==> src/rtl/step_gen_pkg.sv <==
// Shared types and helpers for the step/dir pulse generator.
package step_gen_pkg;

    typedef enum logic [2:0] {
        StIdle,
        StSetup,
        StHigh,
        StLow,
        StDone
    } state_e;

    localparam int unsigned DefPulseCycles = 4;
    localparam int unsigned DefDirSetup    = 2;

    // Rise-to-rise period never shorter than equal high and low times.
    function automatic int unsigned peff_clamp(input int unsigned period,
                                               input int unsigned pulse_cycles);
        return (period > 2 * pulse_cycles) ? period : 2 * pulse_cycles;
    endfunction

endpackage

==> src/rtl/step_timer.sv <==
// Loadable down-counter; expire is high for the last cycle of a loaded interval.
module step_timer #(
    parameter int unsigned DIV_W = 16
) (
    input  logic             clk,
    input  logic             rst_n,
    input  logic             load,
    input  logic [DIV_W-1:0] value,
    output logic             expire
);

    logic [DIV_W-1:0] cnt_q;

    always_ff @(posedge clk or negedge rst_n) begin
        if (!rst_n) begin
            cnt_q <= '0;
        end else if (load) begin
            cnt_q <= value;
        end else if (cnt_q != '0) begin
            cnt_q <= cnt_q - DIV_W'(1);
        end
    end

    // A load of V makes the owner act on the V-th following clock edge.
    assign expire = (cnt_q == DIV_W'(1));

endmodule

==> src/rtl/step_dir_pulse_gen.sv <==
// Command-side step/dir generator: accepts a move and emits timed step pulses.
module step_dir_pulse_gen
    import step_gen_pkg::*;
#(
    parameter int unsigned CNT_W        = 16,
    parameter int unsigned DIV_W        = 16,
    parameter int unsigned PULSE_CYCLES = DefPulseCycles,
    parameter int unsigned DIR_SETUP    = DefDirSetup
) (
    input  logic             clk,
    input  logic             rst_n,
    input  logic             cmd_valid,
    output logic             cmd_ready,
    input  logic [CNT_W-1:0] cmd_steps,
    input  logic             cmd_dir,
    input  logic [DIV_W-1:0] cmd_period,
    input  logic             cmd_half_step,
    input  logic             abort,
    input  logic             en_hold,
    output logic             step,
    output logic             dir,
    output logic             en,
    output logic             half_step,
    output logic             busy,
    output logic             done,
    output logic             aborted,
    output logic [CNT_W-1:0] steps_done
);

    state_e           state_q, state_d;
    logic [CNT_W-1:0] steps_q, steps_d;
    logic [DIV_W-1:0] peff_q, peff_d;
    logic [CNT_W-1:0] steps_done_q, steps_done_d;
    logic             step_q, step_d;
    logic             dir_q, dir_d;
    logic             half_q, half_d;
    logic             busy_q, busy_d;
    logic             done_q, done_d;
    logic             aborted_q, aborted_d;
    logic             abort_pend_q, abort_pend_d;

    logic             timer_load;
    logic [DIV_W-1:0] timer_value;
    logic             timer_expire;
    logic             abort_now;

    step_timer #(
        .DIV_W(DIV_W)
    ) u_timer (
        .clk   (clk),
        .rst_n (rst_n),
        .load  (timer_load),
        .value (timer_value),
        .expire(timer_expire)
    );

    assign cmd_ready = (state_q == StIdle) & ~abort;
    assign abort_now = abort_pend_q | abort;

    always_comb begin
        state_d      = state_q;
        steps_d      = steps_q;
        peff_d       = peff_q;
        steps_done_d = steps_done_q;
        step_d       = step_q;
        dir_d        = dir_q;
        half_d       = half_q;
        busy_d       = busy_q;
        done_d       = 1'b0;
        aborted_d    = aborted_q;
        abort_pend_d = abort_pend_q;
        timer_load   = 1'b0;
        timer_value  = '0;

        unique case (state_q)
            StIdle: begin
                if (cmd_valid && cmd_ready) begin
                    steps_d      = cmd_steps;
                    peff_d       = DIV_W'(peff_clamp(32'(cmd_period), PULSE_CYCLES));
                    dir_d        = cmd_dir;
                    half_d       = cmd_half_step;
                    steps_done_d = '0;
                    aborted_d    = 1'b0;
                    abort_pend_d = 1'b0;
                    if (cmd_steps == '0) begin
                        done_d  = 1'b1;
                        state_d = StDone;
                    end else begin
                        busy_d      = 1'b1;
                        timer_load  = 1'b1;
                        timer_value = DIV_W'(DIR_SETUP);
                        state_d     = StSetup;
                    end
                end
            end
            StSetup, StLow: begin
                if (abort) abort_pend_d = 1'b1;
                if (timer_expire) begin
                    if (abort_now || (state_q == StLow && steps_done_q == steps_q)) begin
                        done_d    = 1'b1;
                        aborted_d = abort_now;
                        state_d   = StDone;
                    end else begin
                        step_d       = 1'b1;
                        steps_done_d = steps_done_q + CNT_W'(1);
                        timer_load   = 1'b1;
                        timer_value  = DIV_W'(PULSE_CYCLES);
                        state_d      = StHigh;
                    end
                end
            end
            StHigh: begin
                // The pulse always runs its full width; abort only takes effect after LOW.
                if (abort) abort_pend_d = 1'b1;
                if (timer_expire) begin
                    step_d      = 1'b0;
                    timer_load  = 1'b1;
                    timer_value = peff_q - DIV_W'(PULSE_CYCLES);
                    state_d     = StLow;
                end
            end
            StDone: begin
                busy_d  = 1'b0;
                state_d = StIdle;
            end
            default: begin
                state_d = StIdle;
            end
        endcase
    end

    always_ff @(posedge clk or negedge rst_n) begin
        if (!rst_n) begin
            state_q      <= StIdle;
            steps_q      <= '0;
            peff_q       <= '0;
            steps_done_q <= '0;
            step_q       <= 1'b0;
            dir_q        <= 1'b0;
            half_q       <= 1'b0;
            busy_q       <= 1'b0;
            done_q       <= 1'b0;
            aborted_q    <= 1'b0;
            abort_pend_q <= 1'b0;
        end else begin
            state_q      <= state_d;
            steps_q      <= steps_d;
            peff_q       <= peff_d;
            steps_done_q <= steps_done_d;
            step_q       <= step_d;
            dir_q        <= dir_d;
            half_q       <= half_d;
            busy_q       <= busy_d;
            done_q       <= done_d;
            aborted_q    <= aborted_d;
            abort_pend_q <= abort_pend_d;
        end
    end

    assign step       = step_q;
    assign dir        = dir_q;
    assign half_step  = half_q;
    assign busy       = busy_q;
    assign done       = done_q;
    assign aborted    = aborted_q;
    assign steps_done = steps_done_q;
    assign en         = busy_q | en_hold;

endmodule

==> config.mk <==
export PLATFORM = asap7
export DESIGN_NAME = step_dir_pulse_gen
export DESIGN_NICKNAME = d
export VERILOG_FILES = /design/src/rtl/step_gen_pkg.sv /design/src/rtl/step_timer.sv /design/src/rtl/step_dir_pulse_gen.sv
export SDC_FILE = /design/constraint.sdc
export NUM_CORES = 1
export LEC_CHECK = 0
export BUFFER_PORTS_ARGS = -buffer_cell BUFx2_ASAP7_75t_R
export CAP_MARGIN = 20
export CORE_MARGIN = 2
export CORE_UTILIZATION = 29
export CORNER = BC
export DETAILED_ROUTE_END_ITERATION = 8
export PLACE_DENSITY = 0.49
export SETUP_SLACK_MARGIN = 2.0
export SLEW_MARGIN = 20
export SYNTH_ARGS = -nofsm -noshare
export SYNTH_HDL_FRONTEND = slang
export SYNTH_SLANG_ARGS = --single-unit
==> constraint.sdc <==
# times in ps, capacitances in fF
create_clock -name clk -period 360 [get_ports clk]
set_input_delay 54 -clock clk [delete_from_list [all_inputs] [get_ports clk]]
set_output_delay 54 -clock clk [all_outputs]
set_load 0.5 [all_outputs]
==> asap7_excerpts/config.mk <==
# Some lines of asap7/config.mk
# The design's config.mk overrides what is set with ?=.
export DONT_USE_CELLS          = *x1p*_ASAP7* *xp*_ASAP7*
export DONT_USE_CELLS          += SDF* ICG*
export MIN_ROUTING_LAYER       ?= M2
export MIN_CLK_ROUTING_LAYER   ?= M4
export MAX_ROUTING_LAYER       ?= M7
==> asap7_excerpts/tech.lef <==
# Some lines of asap7/lef/asap7_tech_1x_201209.lef
LAYER M2
  TYPE ROUTING ;
  DIRECTION HORIZONTAL ;
  WIDTH 0.018 ;
  PITCH 0.045 0.036 ;
END M2
LAYER M3
  TYPE ROUTING ;
  DIRECTION VERTICAL ;
  PITCH 0.036 ;
  WIDTH 0.018 ;
END M3
LAYER M4
  TYPE ROUTING ;
  DIRECTION HORIZONTAL ;
  PITCH 0.048 ;
  WIDTH 0.024 ;
END M4
LAYER M5
  TYPE ROUTING ;
  DIRECTION VERTICAL ;
  PITCH 0.048 ;
  WIDTH 0.024 ;
END M5
LAYER M6
  TYPE ROUTING ;
  DIRECTION HORIZONTAL ;
  PITCH 0.064 ;
  WIDTH 0.032 ;
END M6
LAYER M7
  TYPE ROUTING ;
  DIRECTION VERTICAL ;
  PITCH 0.064 ;
  WIDTH 0.032 ;
  TYPE ROUTING ;
  DIRECTION VERTICAL ;
END M7
# Some lines of asap7/lef/asap7sc7p5t_28_R_1x_220121a.lef
SITE asap7sc7p5t
  CLASS CORE ;
  SIZE 0.054 BY 0.270 ;
END asap7sc7p5t
==> asap7_excerpts/setRC.tcl <==
# Some lines of asap7/setRC.tcl
# Resistance in kohm and capacitance in fF, per um of wire. Final timing uses extracted values instead.
set_layer_rc -layer M2 -resistance 4.62311E-02 -capacitance 1.84542E-01
set_layer_rc -layer M3 -resistance 3.63251E-02 -capacitance 1.53955E-01
set_layer_rc -layer M4 -resistance 2.03083E-02 -capacitance 1.89434E-01
set_layer_rc -layer M5 -resistance 1.93005E-02 -capacitance 1.71593E-01
set_layer_rc -layer M6 -resistance 1.18619E-02 -capacitance 1.76146E-01
set_layer_rc -layer M7 -resistance 1.25311E-02 -capacitance 1.47030E-01
set_wire_rc -signal -resistance 3.23151E-02 -capacitance 1.73323E-01
set_wire_rc -clock -resistance 5.13971E-02 -capacitance 1.44549E-01
==> asap7_excerpts/cells.lib <==
/* Excerpt of the cell library that the flow read, with its values unchanged. Cells: for some kinds
   of gate, the type with the most instances after synthesis of the first run. It also covers part
   of the worst setup path after synthesis of the first run. Some of that path's arcs have their
   delay table, with only the index points near the path's slews and loads. Where several tables fit
   an arc's edges, the slowest sets its delay; tables that set no delay on this path are left out.
   The other tables are samples, cut to their first index points. Units and nominal conditions, the
   same in each file, are given once. Everything else is left out. */
/* asap7/lib/NLDM/asap7sc7p5t_AO_RVT_FF_nldm_211120.lib.gz */
library (asap7sc7p5t_AO_RVT_FF_nldm_211120) {
  delay_model : table_lookup;
  capacitive_load_unit (1,ff);
  leakage_power_unit : "1pW";
  time_unit : "1ps";
  voltage_unit : "1V";
  input_threshold_pct_fall : 50;
  input_threshold_pct_rise : 50;
  nom_temperature : 0;
  nom_voltage : 0.77;
  output_threshold_pct_fall : 50;
  output_threshold_pct_rise : 50;
  slew_lower_threshold_pct_fall : 10;
  slew_lower_threshold_pct_rise : 10;
  slew_upper_threshold_pct_fall : 90;
  slew_upper_threshold_pct_rise : 90;
  operating_conditions (PVT_0P77V_0C) {
    process : 1;
    temperature : 0;
    voltage : 0.77;
  }
  cell (AO21x1_ASAP7_75t_R) {
    area : 0.08748;
    leakage_power () {
      value : 82.0151;
    }
    pin (Y) {
      direction : output;
      function : "(A1 * A2) + (B)";
    }
    pin (A1) {
      direction : input;
      capacitance : 0.620008;
      rise_capacitance : 0.620008;
      fall_capacitance : 0.611597;
    }
    pin (A2) {
      direction : input;
      capacitance : 0.634173;
      rise_capacitance : 0.634173;
      fall_capacitance : 0.634001;
    }
    pin (B) {
      direction : input;
      capacitance : 0.634463;
      rise_capacitance : 0.626818;
      fall_capacitance : 0.634463;
    }
  }
}
/* asap7/lib/NLDM/asap7sc7p5t_INVBUF_RVT_FF_nldm_220122.lib.gz */
library (asap7sc7p5t_INVBUF_RVT_FF_nldm_211120) {
  lu_table_template (delay_template_7x7_x1) {
    variable_1 : input_net_transition;
    variable_2 : total_output_net_capacitance;
  }
  cell (BUFx3_ASAP7_75t_R) {
    area : 0.08748;
    pin (Y) {
      direction : output;
      function : "A";
      timing () {
        related_pin : "A";
        timing_sense : positive_unate;
        timing_type : combinational;
        cell_rise (delay_template_7x7_x1) {
          index_1 ("5, 10, 20");
          index_2 ("5.76, 11.52");
          values ( \
            "16.1685, 21.4832", \
            "17.6644, 22.9715", \
            "20.3944, 25.6585" \
          );
        }
      }
    }
    pin (A) {
      direction : input;
      capacitance : 0.693513;
      rise_capacitance : 0.693366;
      fall_capacitance : 0.693513;
    }
  }
  cell (INVx1_ASAP7_75t_R) {
    area : 0.04374;
    leakage_power () {
      value : 32.6162;
    }
    pin (Y) {
      direction : output;
      function : "!A";
    }
    pin (A) {
      direction : input;
      capacitance : 0.683716;
      rise_capacitance : 0.683678;
      fall_capacitance : 0.683716;
    }
  }
  cell (INVx2_ASAP7_75t_R) {
    area : 0.05832;
    pin (Y) {
      direction : output;
      function : "!A";
      timing () {
        related_pin : "A";
        timing_sense : negative_unate;
        timing_type : combinational;
        cell_fall (delay_template_7x7_x1) {
          index_1 ("10, 20, 40");
          index_2 ("1.44, 2.88");
          values ( \
            "5.5889, 7.70026", \
            "7.02784, 9.84565", \
            "8.81972, 12.6278" \
          );
        }
      }
    }
    pin (A) {
      direction : input;
      capacitance : 1.32045;
      rise_capacitance : 1.31949;
      fall_capacitance : 1.32045;
    }
  }
}
/* asap7/lib/NLDM/asap7sc7p5t_OA_RVT_FF_nldm_211120.lib.gz */
library (asap7sc7p5t_OA_RVT_FF_nldm_211120) {
  lu_table_template (delay_template_7x7_x1) {
    variable_1 : input_net_transition;
    variable_2 : total_output_net_capacitance;
  }
  cell (OA21x2_ASAP7_75t_R) {
    area : 0.10206;
    pin (Y) {
      direction : output;
      function : "(A1 * B) + (A2 * B)";
      timing () {
        related_pin : "B";
        timing_sense : positive_unate;
        timing_type : combinational;
        when : "(A1 * !A2)";
        cell_rise (delay_template_7x7_x1) {
          index_1 ("20, 40");
          index_2 ("1.44, 2.88");
          values ( \
            "18.9316, 21.4773", \
            "21.713, 24.3251" \
          );
        }
      }
    }
    pin (A1) {
      direction : input;
      capacitance : 0.618357;
      rise_capacitance : 0.61012;
      fall_capacitance : 0.618357;
    }
    pin (A2) {
      direction : input;
      capacitance : 0.64849;
      rise_capacitance : 0.64849;
      fall_capacitance : 0.648421;
    }
    pin (B) {
      direction : input;
      capacitance : 0.636321;
      rise_capacitance : 0.636321;
      fall_capacitance : 0.629252;
    }
  }
}
/* asap7/lib/NLDM/asap7sc7p5t_SIMPLE_RVT_FF_nldm_211120.lib.gz */
library (asap7sc7p5t_SIMPLE_RVT_FF_nldm_250407) {
  lu_table_template (delay_template_7x7) {
    variable_1 : input_net_transition;
    variable_2 : total_output_net_capacitance;
  }
  cell (AND3x1_ASAP7_75t_R) {
    area : 0.08748;
    cell_leakage_power : 64.4823;
    leakage_power () {
      value : 64.4823;
    }
    pin (Y) {
      direction : output;
      function : "(A * B * C)";
    }
    pin (A) {
      direction : input;
      capacitance : 0.653322;
      rise_capacitance : 0.652422;
      fall_capacitance : 0.653322;
    }
    pin (B) {
      direction : input;
      capacitance : 0.612447;
      rise_capacitance : 0.612447;
      fall_capacitance : 0.601276;
    }
    pin (C) {
      direction : input;
      capacitance : 0.645417;
      rise_capacitance : 0.645417;
      fall_capacitance : 0.633478;
    }
  }
  cell (NAND2x1_ASAP7_75t_R) {
    area : 0.08748;
    pin (Y) {
      direction : output;
      function : "(!A) + (!B)";
      timing () {
        related_pin : "B";
        timing_sense : negative_unate;
        timing_type : combinational;
        cell_rise (delay_template_7x7) {
          index_1 ("10, 20");
          index_2 ("1.44, 2.88");
          values ( \
            "9.91639, 13.8902", \
            "12.84, 17.2648" \
          );
        }
      }
    }
    pin (A) {
      direction : input;
      capacitance : 1.07898;
      rise_capacitance : 1.07898;
      fall_capacitance : 1.04531;
    }
    pin (B) {
      direction : input;
      capacitance : 1.08055;
      rise_capacitance : 1.07894;
      fall_capacitance : 1.08055;
    }
  }
  cell (NOR2x1_ASAP7_75t_R) {
    area : 0.08748;
    cell_leakage_power : 45.8729;
    leakage_power () {
      value : 45.8729;
    }
    pin (Y) {
      direction : output;
      function : "(!A * !B)";
    }
    pin (A) {
      direction : input;
      capacitance : 1.08944;
      rise_capacitance : 1.05275;
      fall_capacitance : 1.08944;
    }
    pin (B) {
      direction : input;
      capacitance : 1.10419;
      rise_capacitance : 1.10419;
      fall_capacitance : 1.10223;
    }
  }
  cell (OR2x2_ASAP7_75t_R) {
    area : 0.08748;
    pin (Y) {
      direction : output;
      function : "(A) + (B)";
      timing () {
        related_pin : "B";
        timing_sense : positive_unate;
        timing_type : combinational;
        cell_rise (delay_template_7x7) {
          index_1 ("10, 20, 40");
          index_2 ("1.44, 2.88");
          values ( \
            "15.043, 17.3886", \
            "17.8193, 20.1622", \
            "21.6832, 24.0893" \
          );
        }
      }
    }
    pin (A) {
      direction : input;
      capacitance : 0.574119;
      rise_capacitance : 0.561511;
      fall_capacitance : 0.574119;
    }
    pin (B) {
      direction : input;
      capacitance : 0.572042;
      rise_capacitance : 0.572042;
      fall_capacitance : 0.571471;
    }
  }
}
/* asap7/lib/NLDM/asap7sc7p5t_SEQ_RVT_FF_nldm_220123.lib */
library (asap7sc7p5t_SEQ_RVT_FF_nldm_220123) {
  power_lut_template (passive_power_template_7x1) {
    variable_1 : input_transition_time;
  }
  cell (DFFASRHQNx1_ASAP7_75t_R) {
    area : 0.37908;
    leakage_power () {
      value : 190.671;
    }
    pin (QN) {
      direction : output;
      function : "IQN";
    }
    pin (CLK) {
      direction : input;
      capacitance : 0.503152;
      rise_capacitance : 0.503152;
      fall_capacitance : 0.502958;
      internal_power () {
        when : "(!D * !RESETN * !SETN * !QN)";
        rise_power (passive_power_template_7x1) {
          index_1 ("5, 10");
          values ( \
            "0.3345, 0.32966" \
          );
        }
      }
    }
    pin (D) {
      direction : input;
      capacitance : 0.623429;
      rise_capacitance : 0.623429;
      fall_capacitance : 0.620511;
    }
    pin (RESETN) {
      direction : input;
      capacitance : 0.802909;
      rise_capacitance : 0.802909;
      fall_capacitance : 0.800303;
    }
    pin (SETN) {
      direction : input;
      capacitance : 1.16446;
      rise_capacitance : 1.16211;
      fall_capacitance : 1.16446;
    }
    ff (IQN,IQNN) {
      clear : "!SETN";
      clocked_on : "CLK";
      next_state : "!D";
      preset : "!RESETN";
    }
  }
}
# Word level (Yosys, flattened, before mapping)
# Cells that the tools add are included.
# classes
bitwise_logic	4
eq_ne	13
order_cmp	1
addsub	3
reduce_logical	20
n_mux	43
# ops
operator	count
16-bit 2-to-1 mux	7
16-bit case mux with 3 select lines	1
16-bit case mux with 2 select lines	1
3-bit 2-to-1 mux	7
1-bit 2-to-1 mux	18
16-bit by 1-bit adder with 16-bit output (second input constant)	1
16-bit by 1-bit == test with 1-bit output (second input constant)	1
16-bit == test	1
16-bit by 4-bit greater-than comparator with 1-bit output (second input constant)	1
16-bit zero test	1
16-bit nonzero test	1
16-bit by 1-bit subtractor with 16-bit output (second input constant)	1
16-bit by 3-bit subtractor with 16-bit output (second input constant)	1
4-bit AND reduction	3
2-bit inequality test (second input constant)	5
1-bit case mux with 2 select lines	5
2-bit nonzero test	5
3-bit case mux with 3 select lines	1
3-bit AND reduction	3
3-bit by 2-bit == test with 1-bit output (second input constant)	2
2-bit 2-to-1 mux	2
2-bit by 1-bit inequality test with 1-bit output (second input constant)	2
3-bit by 1-bit == test with 1-bit output (second input constant)	1
3-bit == test (second input constant)	1
other kinds (10)	12
# word_totals
output_inout_bits	24
word_cells	96
input_bits	39
register_bits	74

# Depth between registers and ports, before layout
# Gate-level depths: netlist of the first run.
# depth
depth_word	7
depth_mapped	8
ltp_nobuf	7

# Modules after synthesis
# From an unflattened synthesis of the first run, not the netlist that was laid out.
# hier_totals
cells_unflattened	448
area_unflattened_um2	63.831
# by_module_without_submodules
mod	instances	cells_each	area_each_um2	seq_area_each_um2
step_dir_pulse_gen	1	352	49.251	21.987
step_timer	1	96	14.580	6.065

# Worst setup path before layout of the first run
# Ideal clock, no wire load.
# synth_timing
path_type	flip-flop to flip-flop
from	register u_timer.cnt_q[13]
to	register steps_done_q[11] (netlist: steps_done[11])
setup_ps	14.6
slack_ps	115.4
period_less_slack_ps	244.6
stages_incl_launch_ff	9
required_ps	345.4
n_path_buf	1
t_arrival_ps	230.0
cell_sequence	DFFASRHQNx1 AND4x2 INVx2 OR5x1 NAND2x1 OA21x2 BUFx3 AND5x1 OR2x2
# synth_via
elab_chain_len	3
# synth_lines
item	line_no	source
from (decl)	step_timer.sv:12	logic [DIV_W-1:0] cnt_q;
from (signal assigned)	step_timer.sv:18	cnt_q <= value;
from (signal assigned)	step_timer.sv:20	cnt_q <= cnt_q - DIV_W'(1);
16-bit by 1-bit == test with 1-bit output	step_timer.sv:25	assign expire = (cnt_q == DIV_W'(1));
2-bit inequality test (no source line)	-	
4-bit AND reduction (no source line)	-	
to (signal assigned)	step_dir_pulse_gen.sv:149	steps_done_q <= steps_done_d;
to (decl)	step_dir_pulse_gen.sv:33	logic [CNT_W-1:0] steps_done_q, steps_done_d;
# No other way between the ends.
# A chain may end at the register's enable or synchronous reset.

# Worst setup path after layout of the first run
# layout_timing
from	register state_q[0]
to	register steps_done_q[15] (netlist: steps_done[15])
# layout_via
elab_chain_len	5
elab_cells_between_ends	14
cone_classes	eq/ne: 5; mux: 1; bitwise: 1; reduce/logical: 7
# layout_lines
item	line_no	source
from (decl)	step_dir_pulse_gen.sv:30	state_e state_q, state_d;
from (signal assigned)	step_dir_pulse_gen.sv:134	state_q <= StIdle;
from (signal assigned)	step_dir_pulse_gen.sv:146	state_q <= state_d;
3-bit by 2-bit == test with 1-bit output or 3-bit zero test (tied branches)	step_dir_pulse_gen.sv:75, step_dir_pulse_gen.sv:99, step_dir_pulse_gen.sv:57	
1-bit logical AND or 1-bit AND (tied branches)	step_dir_pulse_gen.sv:99, step_dir_pulse_gen.sv:57	
1-bit logical OR or 1-bit logical AND (tied branches)	step_dir_pulse_gen.sv:99, step_dir_pulse_gen.sv:77	
2-bit inequality test (no source line) or 2-bit by 1-bit inequality test with 1-bit output (tied branches)	-	
4-bit AND reduction (no source line)	-	
# Several ways; a longest one is shown, not always the timed one.

# Use of the excerpt's cells after synthesis of the first run
# synth_cells_by_type
cell	count	area_um2
DFFASRHQNx1	74	28.052
AO21x1	54	4.724
NOR2x1	37	3.237
INVx1	34	1.487
AND3x1	25	2.187
NAND2x1	15	1.312
OA21x2	14	1.429
OR2x2	14	1.225
BUFx3	3	0.262
INVx2	1	0.058
types not in the excerpt (30)	152	18.210
all cells	423	62.184

# Cell delays on the worst setup path before layout of the first run
# Ideal clock, no wire load.
# synth_launch
path_type	flip-flop to flip-flop
launch_clock_arrival_ps	0.0
# synth_path_arcs
cell	arc	edges	input_transition_ps	load_fF	cell_delay_ps	t_out_ps
DFFASRHQNx1	CLK->QN	rise->rise	0.0	4.85	51.4	51.4
AND4x2	B->Y	rise->rise	38.7	4.05	37.0	88.4
INVx2	A->Y	rise->fall	20.5	1.73	7.7	96.1
OR5x1	D->Y	fall->fall	9.0	2.31	38.1	134.2
NAND2x1	B->Y	fall->rise	19.7	2.63	16.4	150.6
OA21x2	B->Y	rise->rise	25.0	0.69	18.3	168.9
BUFx3	A->Y	rise->rise	7.1	5.77	16.8	185.7
AND5x1	E->Y	rise->rise	14.7	0.57	30.0	215.7
OR2x2	B->Y	rise->rise	12.0	0.62	14.3	230.0
# synth_capture
t_arrival_ps	230.0
required_ps	345.4
slack_ps	115.4

==> flow_metrics.tcl, run 1 <==
set metrics [dict create \
    wl_m3_um 641 \
    switching_share 0.357 \
    start_util 0.298 \
    fmax_mhz 3430 \
    clock_skew_ps 3.95 \
    track_usage 0.0519 \
    post_drt_wl_per_cell_um 2.21 \
    grt_first_pass_wirelength_um 2290 \
    total_power_uw 1390 \
    worst_pin_slew_ps 178 \
    cts_hold_buf 0 \
    cp.required_ps 394 \
    timing.reg2reg.setup_slack_ps 69 \
    drt-m2-wl_um 667 \
    drtIter0Drc 106 \
    drtAntennaViolNets 0 \
    instances_no_fill 668 \
    r2r_start "state_q[0]$_DFFE_PN0P_" \
    p_clk_frac 0.179 \
    status "completed" \
    grt_max_degree 57 \
    finalInstanceArea_um2 74.1 \
    synth.avg_cell_area_um2 0.147 \
    dieArea_um2 348 \
    yosys_warnings 1 \
    die_y_um 18.6 \
    p_int_uw 895 \
    grt_pass1_vias 4075 \
    cp_data_arrival_time_ps 326 \
    postCtsSetupBuffers 0 \
    cts_tree "built" \
    rr_worst_depth 7 \
    core_um2 209 \
    maxSlewViolCount 0 \
    synth-simple-area-share 0.227 \
    synth.largest_area_cell "DFFASRHQNx1" \
    path_clk_slew_ps 20 \
    min_from "cmd_steps[13]" \
    hold_path.class "input port to register" \
    drcViolationCount 0 \
    ys_types 40 \
    maxSlewHeadroom 0.444 \
    rows 53 \
    place_area_um2 72.1 \
    critical_path_class "register to register" \
    cts_made_buffers 9 \
    vias 4484 \
    path_delay_family "compound AO/OA/AOI/OAI gates" \
    synth_fa_ha_area_frac 0 \
    syn-cell-area_um2 62.2 \
    crit_path_max_fanout 20 \
    firstDrtPassIters 3 \
    post_drt_via_cell_ratio 6.71 \
    fill_cells 1030 \
    critical_path.max_stage_delay_ps 59 \
    cp-start-kind "register" \
    yosysSeqAreaShare 0.451 \
    top_layer "M5" \
    io_pins 63 \
    yosys-top-cells-count "DFFASRHQNx1, AO21x1, NOR2x1, INVx1, AND3x1" \
    synth_comb_area_leader "simple AND/OR/NAND/NOR gates" \
    drive_above_1_share 0.315 \
    grt-ovfl-total 0 \
    clockRootBuffer "BUFx4" \
    syn-instance-count 423 \
    gp_congestion 0.530 \
    path_cells "INVx1, NAND2x1, OR5x1, OA31x2, OAI21x1, OA211x2, OR2x2" \
    synth_compound_gate_area_share 0.206 \
    synth_flop_cell "DFFASRHQNx1" \
    synth.most_common_cell "DFFASRHQNx1" \
    port-buffer-count 62 \
    fin_crit_sh 0.810 \
    cts_buffer_depth 2 \
    drv_cap 0 \
    p_switching_uw 497 \
    synthXorXnorAreaFrac 0.0696 \
    path_buf_inv 1 \
    setup_viol 0 \
    dp_cells 652 \
    slowest_stage "DFFASRHQNx1" \
    clock_latency_ps 49 \
    regArea_um2 28.1 \
    crit_path_end_kind "register" \
    final_core_util 0.355 \
    cts_max_level 3 \
    dp_hpwl_um 1120 \
    fin_nets 596 \
    powerDensity_nw_per_um2 18800 \
    route.m4.wl_um 115 \
    p_seq_frac 0.400 \
    diodes 0 \
    regToRegEndpoint "steps_done[15]$_DFFE_PN0P_" \
    p_comb_frac 0.420 \
    ir_drop_v 0.00358 \
    setup_tns_ps 0 \
    hold_path_depth 2 \
    rsz0062_at_grt "false" \
    synth_top_area_share 0.451 \
    cts.sinks 74 \
    hold_violations 0 \
    async_reset_ff_frac 1.00 \
    multiInputGateArea_um2 31.2 \
    hold_end "steps_q[13]$_DFFE_PN0P_" \
    cts_resized 0 \
    ys_ff_latch 74 \
    power.leakage_uw 0.0371 \
    die_x_um 18.6 \
    finalWirelength_um 1480 \
    synthTopCellsByArea "DFFASRHQNx1, AO21x1, NOR2x1, XOR2x2, AND3x1" \
    area_delta_synth_final_pct 19.2 \
    period_needed_ps 291 \
]
state kept, by name (all words and copies together) (netlist names):
register	cells
busy	1
dir	1
u_timer.cnt_q	16
step	1
half_step	1
state_q	3
abort_pend_q	1
peff_q	16
steps_done	16
aborted	1
done	1
steps_q	16
stage by stage:
step | hold slack [ps] | setup WS, ps
after floorplan | 37.1 | 115
after global placement | 39.9 | 80.7
after detailed placement | 40.3 | 76.4
after CTS | 15.3 | 73.2
after global routing | 13.5 | 63.9
final | 17.1 | 68.5
area by class of cell:
type                       count  share of cell area
sequential                    74               0.379
multi-input combinational    298               0.421
clock buffer                  14              0.0252
tap                          106              0.0417
timing repair buffer          65              0.0661
tie                           74              0.0437
clock inverter                 2             0.00236
inverter                      35              0.0209
power groups by stage:
| stage | Sequential, µW | Clock (µW) | Combinational, µW |
|---|---|---|---|
| after CTS | 558 | 254 | 587 |
| after detailed placement | 564 | 0 | 586 |
| after global placement | 565 | 0 | 584 |
| final | 557 | 250 | 585 |
| after global routing | 566 | 264 | 615 |
| after floorplan | 538 | 0 | 527 |
worst reg2reg max path, stage by stage (launching register included):
cell	delay, ps
DFFASRHQNx1	59
INVx1	23
NAND2x1	17
OR5x1	37
OA31x2	31
OAI21x1	57
OA211x2	40
OR2x2	15
how the worst max path moves through the flow:
stage / slack [ps] / startpoint / to / cells after the start
6_report: 69 / state_q[0]$_DFFE_PN0P_ / steps_done[15]$_DFFE_PN0P_ / 7
5_1_grt: 64 / state_q[0]$_DFFE_PN0P_ / steps_done[15]$_DFFE_PN0P_ / 7
4_1_cts: 73 / state_q[0]$_DFFE_PN0P_ / steps_done[15]$_DFFE_PN0P_ / 7
3_5_place_dp: 76 / state_q[0]$_DFFE_PN0P_ / steps_done[11]$_DFFE_PN0P_ / 7
3_3_place_gp: 81 / state_q[0]$_DFFE_PN0P_ / steps_done[11]$_DFFE_PN0P_ / 7
2_1_floorplan: 115 / u_timer.cnt_q[13]$_DFFE_PN0P_ / steps_done[11]$_DFFE_PN0P_ / 8
cell families after synthesis:
kind of cell | count (synthesis)
flip-flops | 74
buffers and inverters | 50
XOR/XNOR | 27
AO/OA/AOI/OAI | 120
other | 1
AND/OR/NAND/NOR | 151
layout by cell type (no fill, tap or decap), types with 14 or more instances in the layout:
| cell | count |
|---|---|
| AND3x1 | 25 |
| AO21x1 | 54 |
| BUFx2 | 63 |
| DFFASRHQNx1 | 74 |
| INVx1 | 34 |
| NAND2x1 | 15 |
| NOR2x1 | 37 |
| OA21x2 | 14 |
| OR2x2 | 14 |
| TIEHIx1 | 74 |
| XOR2x2 | 14 |
metal layers:
metal | vias to the layer above | track usage
M6 | 0 | 0
M5 | 0 | 0.0181
M3 | 220 | 0.0911
M1 | 1676 | -
M2 | 2545 | 0.130
M4 | 43 | 0.0168
M7 | - | 0
Power figures use the tool's default switching activity.
==> inputs of run 2 (changes only) <==
--- a/config.mk
+++ b/config.mk
@@ -11,7 +11,7 @@
 export CORE_UTILIZATION = 29
 export CORNER = BC
 export DETAILED_ROUTE_END_ITERATION = 8
-export PLACE_DENSITY = 0.49
+export PLACE_DENSITY = 0.5
 export SETUP_SLACK_MARGIN = 2.0
 export SLEW_MARGIN = 20
 export SYNTH_ARGS = -nofsm -noshare
==> constraint.sdc (replaced) <==
# times in ps, capacitances in fF
create_clock -name clk -period 230 [get_ports clk]
set_input_delay 34.5 -clock clk [delete_from_list [all_inputs] [get_ports clk]]
set_output_delay 34.5 -clock clk [all_outputs]
set_load 0.5 [all_outputs]
==> flow_metrics.tcl, run 2 (synthesized netlist as in run 1, its figures left out) <==
set metrics [dict create \
    status "finished, violations left" \
    violations "negative setup slack" \
    grt_first_pass_wirelength_um 2470 \
    dp_hpwl_um 1230 \
    cts_max_level 3 \
    finalWirelength_um 1580 \
    port-buffer-count 62 \
    die_x_um 18.6 \
    firstDrtPassIters 4 \
    hold_violations 0 \
    io_pins 63 \
    hold_path.class "input port to async pin" \
    final_common_cell "BUFx2" \
    core_um2 209 \
    instances_no_fill 779 \
    clock_latency_ps 48 \
    clock_skew_ps 3.14 \
    track_usage 0.0554 \
    fin_nets 708 \
    worst_pin_slew_ps 125 \
    gp_congestion 0.581 \
    fin_crit_sh 1.01 \
    finalInstanceArea_um2 84.0 \
    critical_path_class "register to register" \
    cts_tree "built" \
    rows 53 \
    crit_top_cell "BUFx6f" \
    ir_drop_v 0.00538 \
    power.leakage_uw 0.0488 \
    fin_ws_ps -2.37 \
    die_y_um 18.6 \
    maxSlewViolCount 0 \
    crit_path_end_kind "register" \
    grt_pass1_vias 4689 \
    grt_max_degree 35 \
    post_drt_via_cell_ratio 6.36 \
    diodes 0 \
    rr_worst_depth 9 \
    cts_made_buffers 9 \
    place_area_um2 78.9 \
    start_util 0.298 \
    drive_above_1_share 0.443 \
    slowest_stage "DFFASRHQNx1" \
    vias 4957 \
    fmax_mhz 4300 \
    critical_path.max_stage_delay_ps 51 \
    drtIter0Drc 106 \
    path_cells "XNOR2x2, OAI21x1, OR5x1, OA31x2, BUFx6f, OA21x2, BUFx6f, AO31x2, AND3x1" \
    cp.required_ps 264 \
    grt-ovfl-total 0 \
    cp-start-kind "register" \
    dieArea_um2 348 \
    powerDensity_nw_per_um2 28200 \
    period_needed_ps 232 \
    crit_path_max_fanout 5 \
    rsz0062_at_grt "true" \
    cts.sinks 74 \
    post_drt_wl_per_cell_um 2.02 \
    drcViolationCount 0 \
    maxSlewHeadroom 0.609 \
    drv_cap 0 \
    setup_viol 3 \
    dp_cells 727 \
    hold_ws_ps 4.25 \
    cp_data_arrival_time_ps 266 \
    layout_common_cells "BUFx2, BUFx3, DFFASRHQNx1, TIEHIx1, AO21x1" \
    cts_buffer_depth 2 \
    clockRootBuffer "BUFx4" \
    drtAntennaViolNets 0 \
    area_delta_synth_final_pct 35.1 \
    setup_tns_ps -5.69 \
    path_clk_slew_ps 18 \
]
==> run 2: cell count changes in the layout (fill, tap and decap cells not counted), sizes merged <==
cell | previous run | this run
BUF | 79 | 189
INV | 37 | 38
==> run 2: repair_timing <==
| item | in CTS | in global routing |
|---|---|---|
| hold buffers | 25 | 0 |
| endpoints found under the setup margin | 15 | 22 |
| pin swaps | 18 | 15 |
| gates resized for setup | 3 | 5 |
| setup buffers | 7 | 4 |
| cloned | 0 | 1 |
| endpoints found under the hold margin | 25 | 0 |
==> run 2: report_power, final <==
part	internal (µW)	switching, µW	total (µW)
combinational	702	502	1200
sequential	661	143	804
clock	179	179	358
total	1540	824	2370
==> run 2: final timing paths <==
path / from / endpoint / slack, ps
setup / recovery: steps_q[5]$_DFFE_PN0P_ / steps_done[13]$_DFFE_PN0P_ / -2
hold / removal: rst_n / peff_q[6]$_DFFE_PN0P_ / 4
setup reg to reg: steps_q[5]$_DFFE_PN0P_ / steps_done[13]$_DFFE_PN0P_ / -2
hold reg to reg: step$_DFFE_PN0P_ / step$_DFFE_PN0P_ / 41
max in group asynchronous: rst_n / steps_done[4]$_DFFE_PN0P_ / 164
min in group clk: cmd_period[3] / peff_q[3]$_DFFE_PN0P_ / 5
==> run 2: worst max-delay path: cells and delay by family (launching register included) <==
kind            cells  cell delay (ps)
compound gates      4               68
flops               1               51
simple gates        2               37
buf+inv             2               31
xor+xnor            1               29
==> run 2: area by class of cell <==
cell class,instances,area (µm²)
timing repair buffer,177,14.7
tap,106,3.09
tie,74,3.24
clock buffer,12,1.56
fill,1084,125
inverter,35,1.57
clock inverter,3,0.248
sequential,74,28.1
multi-input combinational,298,31.6
==> run 2: through the flow <==
step                utilization  setup WS, ps  total power [µW]
floorplan                     -         -5.62              1670
global placement          0.378         -4.49              1980
detailed placement        0.378         -5.56              1980
CTS                       0.400         0.123              2370
global route              0.403         -5.26              2450
finish                    0.403         -2.37              2370
==> run 2: per-layer routing <==
| metal | GRT usage | wire length, µm | part of all wire |
|---|---|---|---|
| M7 | 0 | 0 | 0 |
| M6 | 0 | 0 | 0 |
| M5 | 0.0193 | 58 | 0.037 |
| M4 | 0.0161 | 116 | 0.074 |
| M3 | 0.104 | 717 | 0.45 |
| M2 | 0.132 | 684 | 0.43 |
==> inputs of run 3 (changes only) <==
--- a/config.mk
+++ b/config.mk
@@ -11,6 +11,7 @@
 export CORE_UTILIZATION = 29
 export CORNER = BC
 export DETAILED_ROUTE_END_ITERATION = 8
+export MAX_ROUTING_LAYER = M5
 export PLACE_DENSITY = 0.5
 export SETUP_SLACK_MARGIN = 2.0
 export SLEW_MARGIN = 20
==> flow_metrics.tcl, run 3 (synthesized netlist as in run 1, its figures left out) <==
set metrics [dict create \
    core_um2 209 \
    clockRootBuffer "BUFx4" \
    cp.required_ps 264 \
    fin_crit_sh 1.02 \
    wl_m3_um 732 \
    post_drt_via_cell_ratio 6.23 \
    firstDrtPassIters 3 \
    vias 4937 \
    cts_tree "built" \
    path_clk_slew_ps 20 \
    cts_max_level 3 \
    final_common_cell "BUFx3" \
    hold_path.class "input port to async pin" \
    crit_path_end_kind "register" \
    crit_path_max_fanout 6 \
    die_y_um 18.6 \
    drcViolationCount 0 \
    grt-ovfl-total 0 \
    gp_congestion 0.635 \
    clock_latency_ps 49 \
    final_core_util 0.408 \
    fin_nets 720 \
    period_needed_ps 234 \
    track_usage 0.0722 \
    post_drt_wl_per_cell_um 2.00 \
    area_delta_synth_final_pct 36.9 \
    grt_pass1_vias 4665 \
    critical_path.max_stage_delay_ps 52 \
    path_buf_inv 2 \
    drive_above_1_share 0.452 \
    endpoint "steps_done[12]$_DFFE_PN0P_" \
    total_power_uw 2410 \
    maxSlewHeadroom 0.575 \
    route.m4.wl_um 131 \
    start_util 0.298 \
    rsz0062_at_grt "true" \
    cp-start-kind "register" \
    dieArea_um2 348 \
    r2r_start "steps_q[5]$_DFFE_PN0P_" \
    fill_cells 1092 \
    drtAntennaViolNets 0 \
    violations "negative hold slack, negative setup slack" \
    fmax_mhz 4270 \
    power.leakage_uw 0.0500 \
    finalWirelength_um 1590 \
    rr_worst_depth 9 \
    powerDensity_nw_per_um2 28300 \
    maxSlewViolCount 0 \
    finalInstanceArea_um2 85.1 \
    cts_made_buffers 9 \
    cp_num_cells 9 \
    dp_hpwl_um 1230 \
    worst_pin_slew_ps 136 \
    hold_ws_ps -2.42 \
    timing.reg2reg.setup_slack_ps -4 \
    place_area_um2 78.9 \
    port-buffer-count 62 \
    rows 53 \
    grt_first_pass_wirelength_um 2450 \
    status "finished, violations left" \
    cp_data_arrival_time_ps 268 \
    grt_max_degree 35 \
    slowest_stage "DFFASRHQNx1" \
    fin_ws_ps -4.24 \
    die_x_um 18.6 \
    cts.sinks 74 \
    clock_skew_ps 3.81 \
    crit_top_cell "BUFx6f" \
    path_delay_family "compound AO/OA/AOI/OAI gates" \
    path_cells "XNOR2x2, OAI21x1, OR5x1, OA31x2, BUFx6f, OA21x2, BUFx6f, AO31x2, AND3x1" \
    layout_common_cells "BUFx3, BUFx2, DFFASRHQNx1, TIEHIx1, AO21x1" \
    drv_cap 0 \
    dpl_worst_slack_ps -6.79 \
    diodes 0 \
    cts_buffer_depth 2 \
    drt-m2-wl_um 670 \
    drtIter0Drc 167 \
    regToRegEndpoint "steps_done[12]$_DFFE_PN0P_" \
    setup_viol 3 \
    ir_drop_v 0.00745 \
    crit_start "steps_q[5]$_DFFE_PN0P_" \
    hold_violations 3 \
    critical_path_class "register to register" \
    io_pins 63 \
]
[run 3: worst min path at each step]
stage	slack, ps	endpoint	depth (start not counted)
after floorplan	18	abort_pend_q$_DFFE_PN0P_	0
after global placement	39	step$_DFFE_PN0P_	1
after detailed placement	40	step$_DFFE_PN0P_	1
after CTS	2	peff_q[3]$_DFFE_PN0P_	3
after global routing	1	peff_q[8]$_DFFE_PN0P_	1
final	-2	peff_q[8]$_DFFE_PN0P_	1
[run 3: what timing repair did]
action,CTS,global route
endpoints found under the setup margin,15,26
pin swaps,8,19
setup buffers,9,13
cloned,2,0
endpoints found under the hold margin,25,0
resized for setup,4,5
hold buffers,25,0
[run 3: through the flow]
step                hold slack [ps]  TNS [ps]  cells
global placement               39.5     -25.1    727
detailed placement             40.0     -32.1    727
CTS                            2.05     -7.06    779
floorplan                      17.6     -32.9    496
finish                        -2.42     -9.89    792
global route                   1.11     -43.4    792
[run 3: area by class of cell]
cell class                 instances  area (µm²)  area share
clock buffer                      12        1.62      0.0190
clock inverter                     4       0.350     0.00411
inverter                          35        1.57      0.0185
multi-input combinational        299        31.6       0.371
sequential                        74        28.1       0.330
tap                              106        3.09      0.0363
tie                               74        3.24      0.0380
timing repair buffer             188        15.6       0.183
[run 3: report_power, final]
group	switching, µW	internal (µW)
clock	188	192
combinational	510	720
sequential	142	661
[run 3: layer usage]
| layer | vias up | track usage | part of all wire |
|---|---|---|---|
| M2 | 2751 | 0.131 | 0.42 |
| M1 | 1925 | - | - |
| M3 | 216 | 0.104 | 0.46 |
| M4 | 45 | 0.0197 | 0.083 |
| M5 | 0 | 0.0169 | 0.033 |
| M6 | 0 | - | 0 |
| M7 | - | - | 0 |
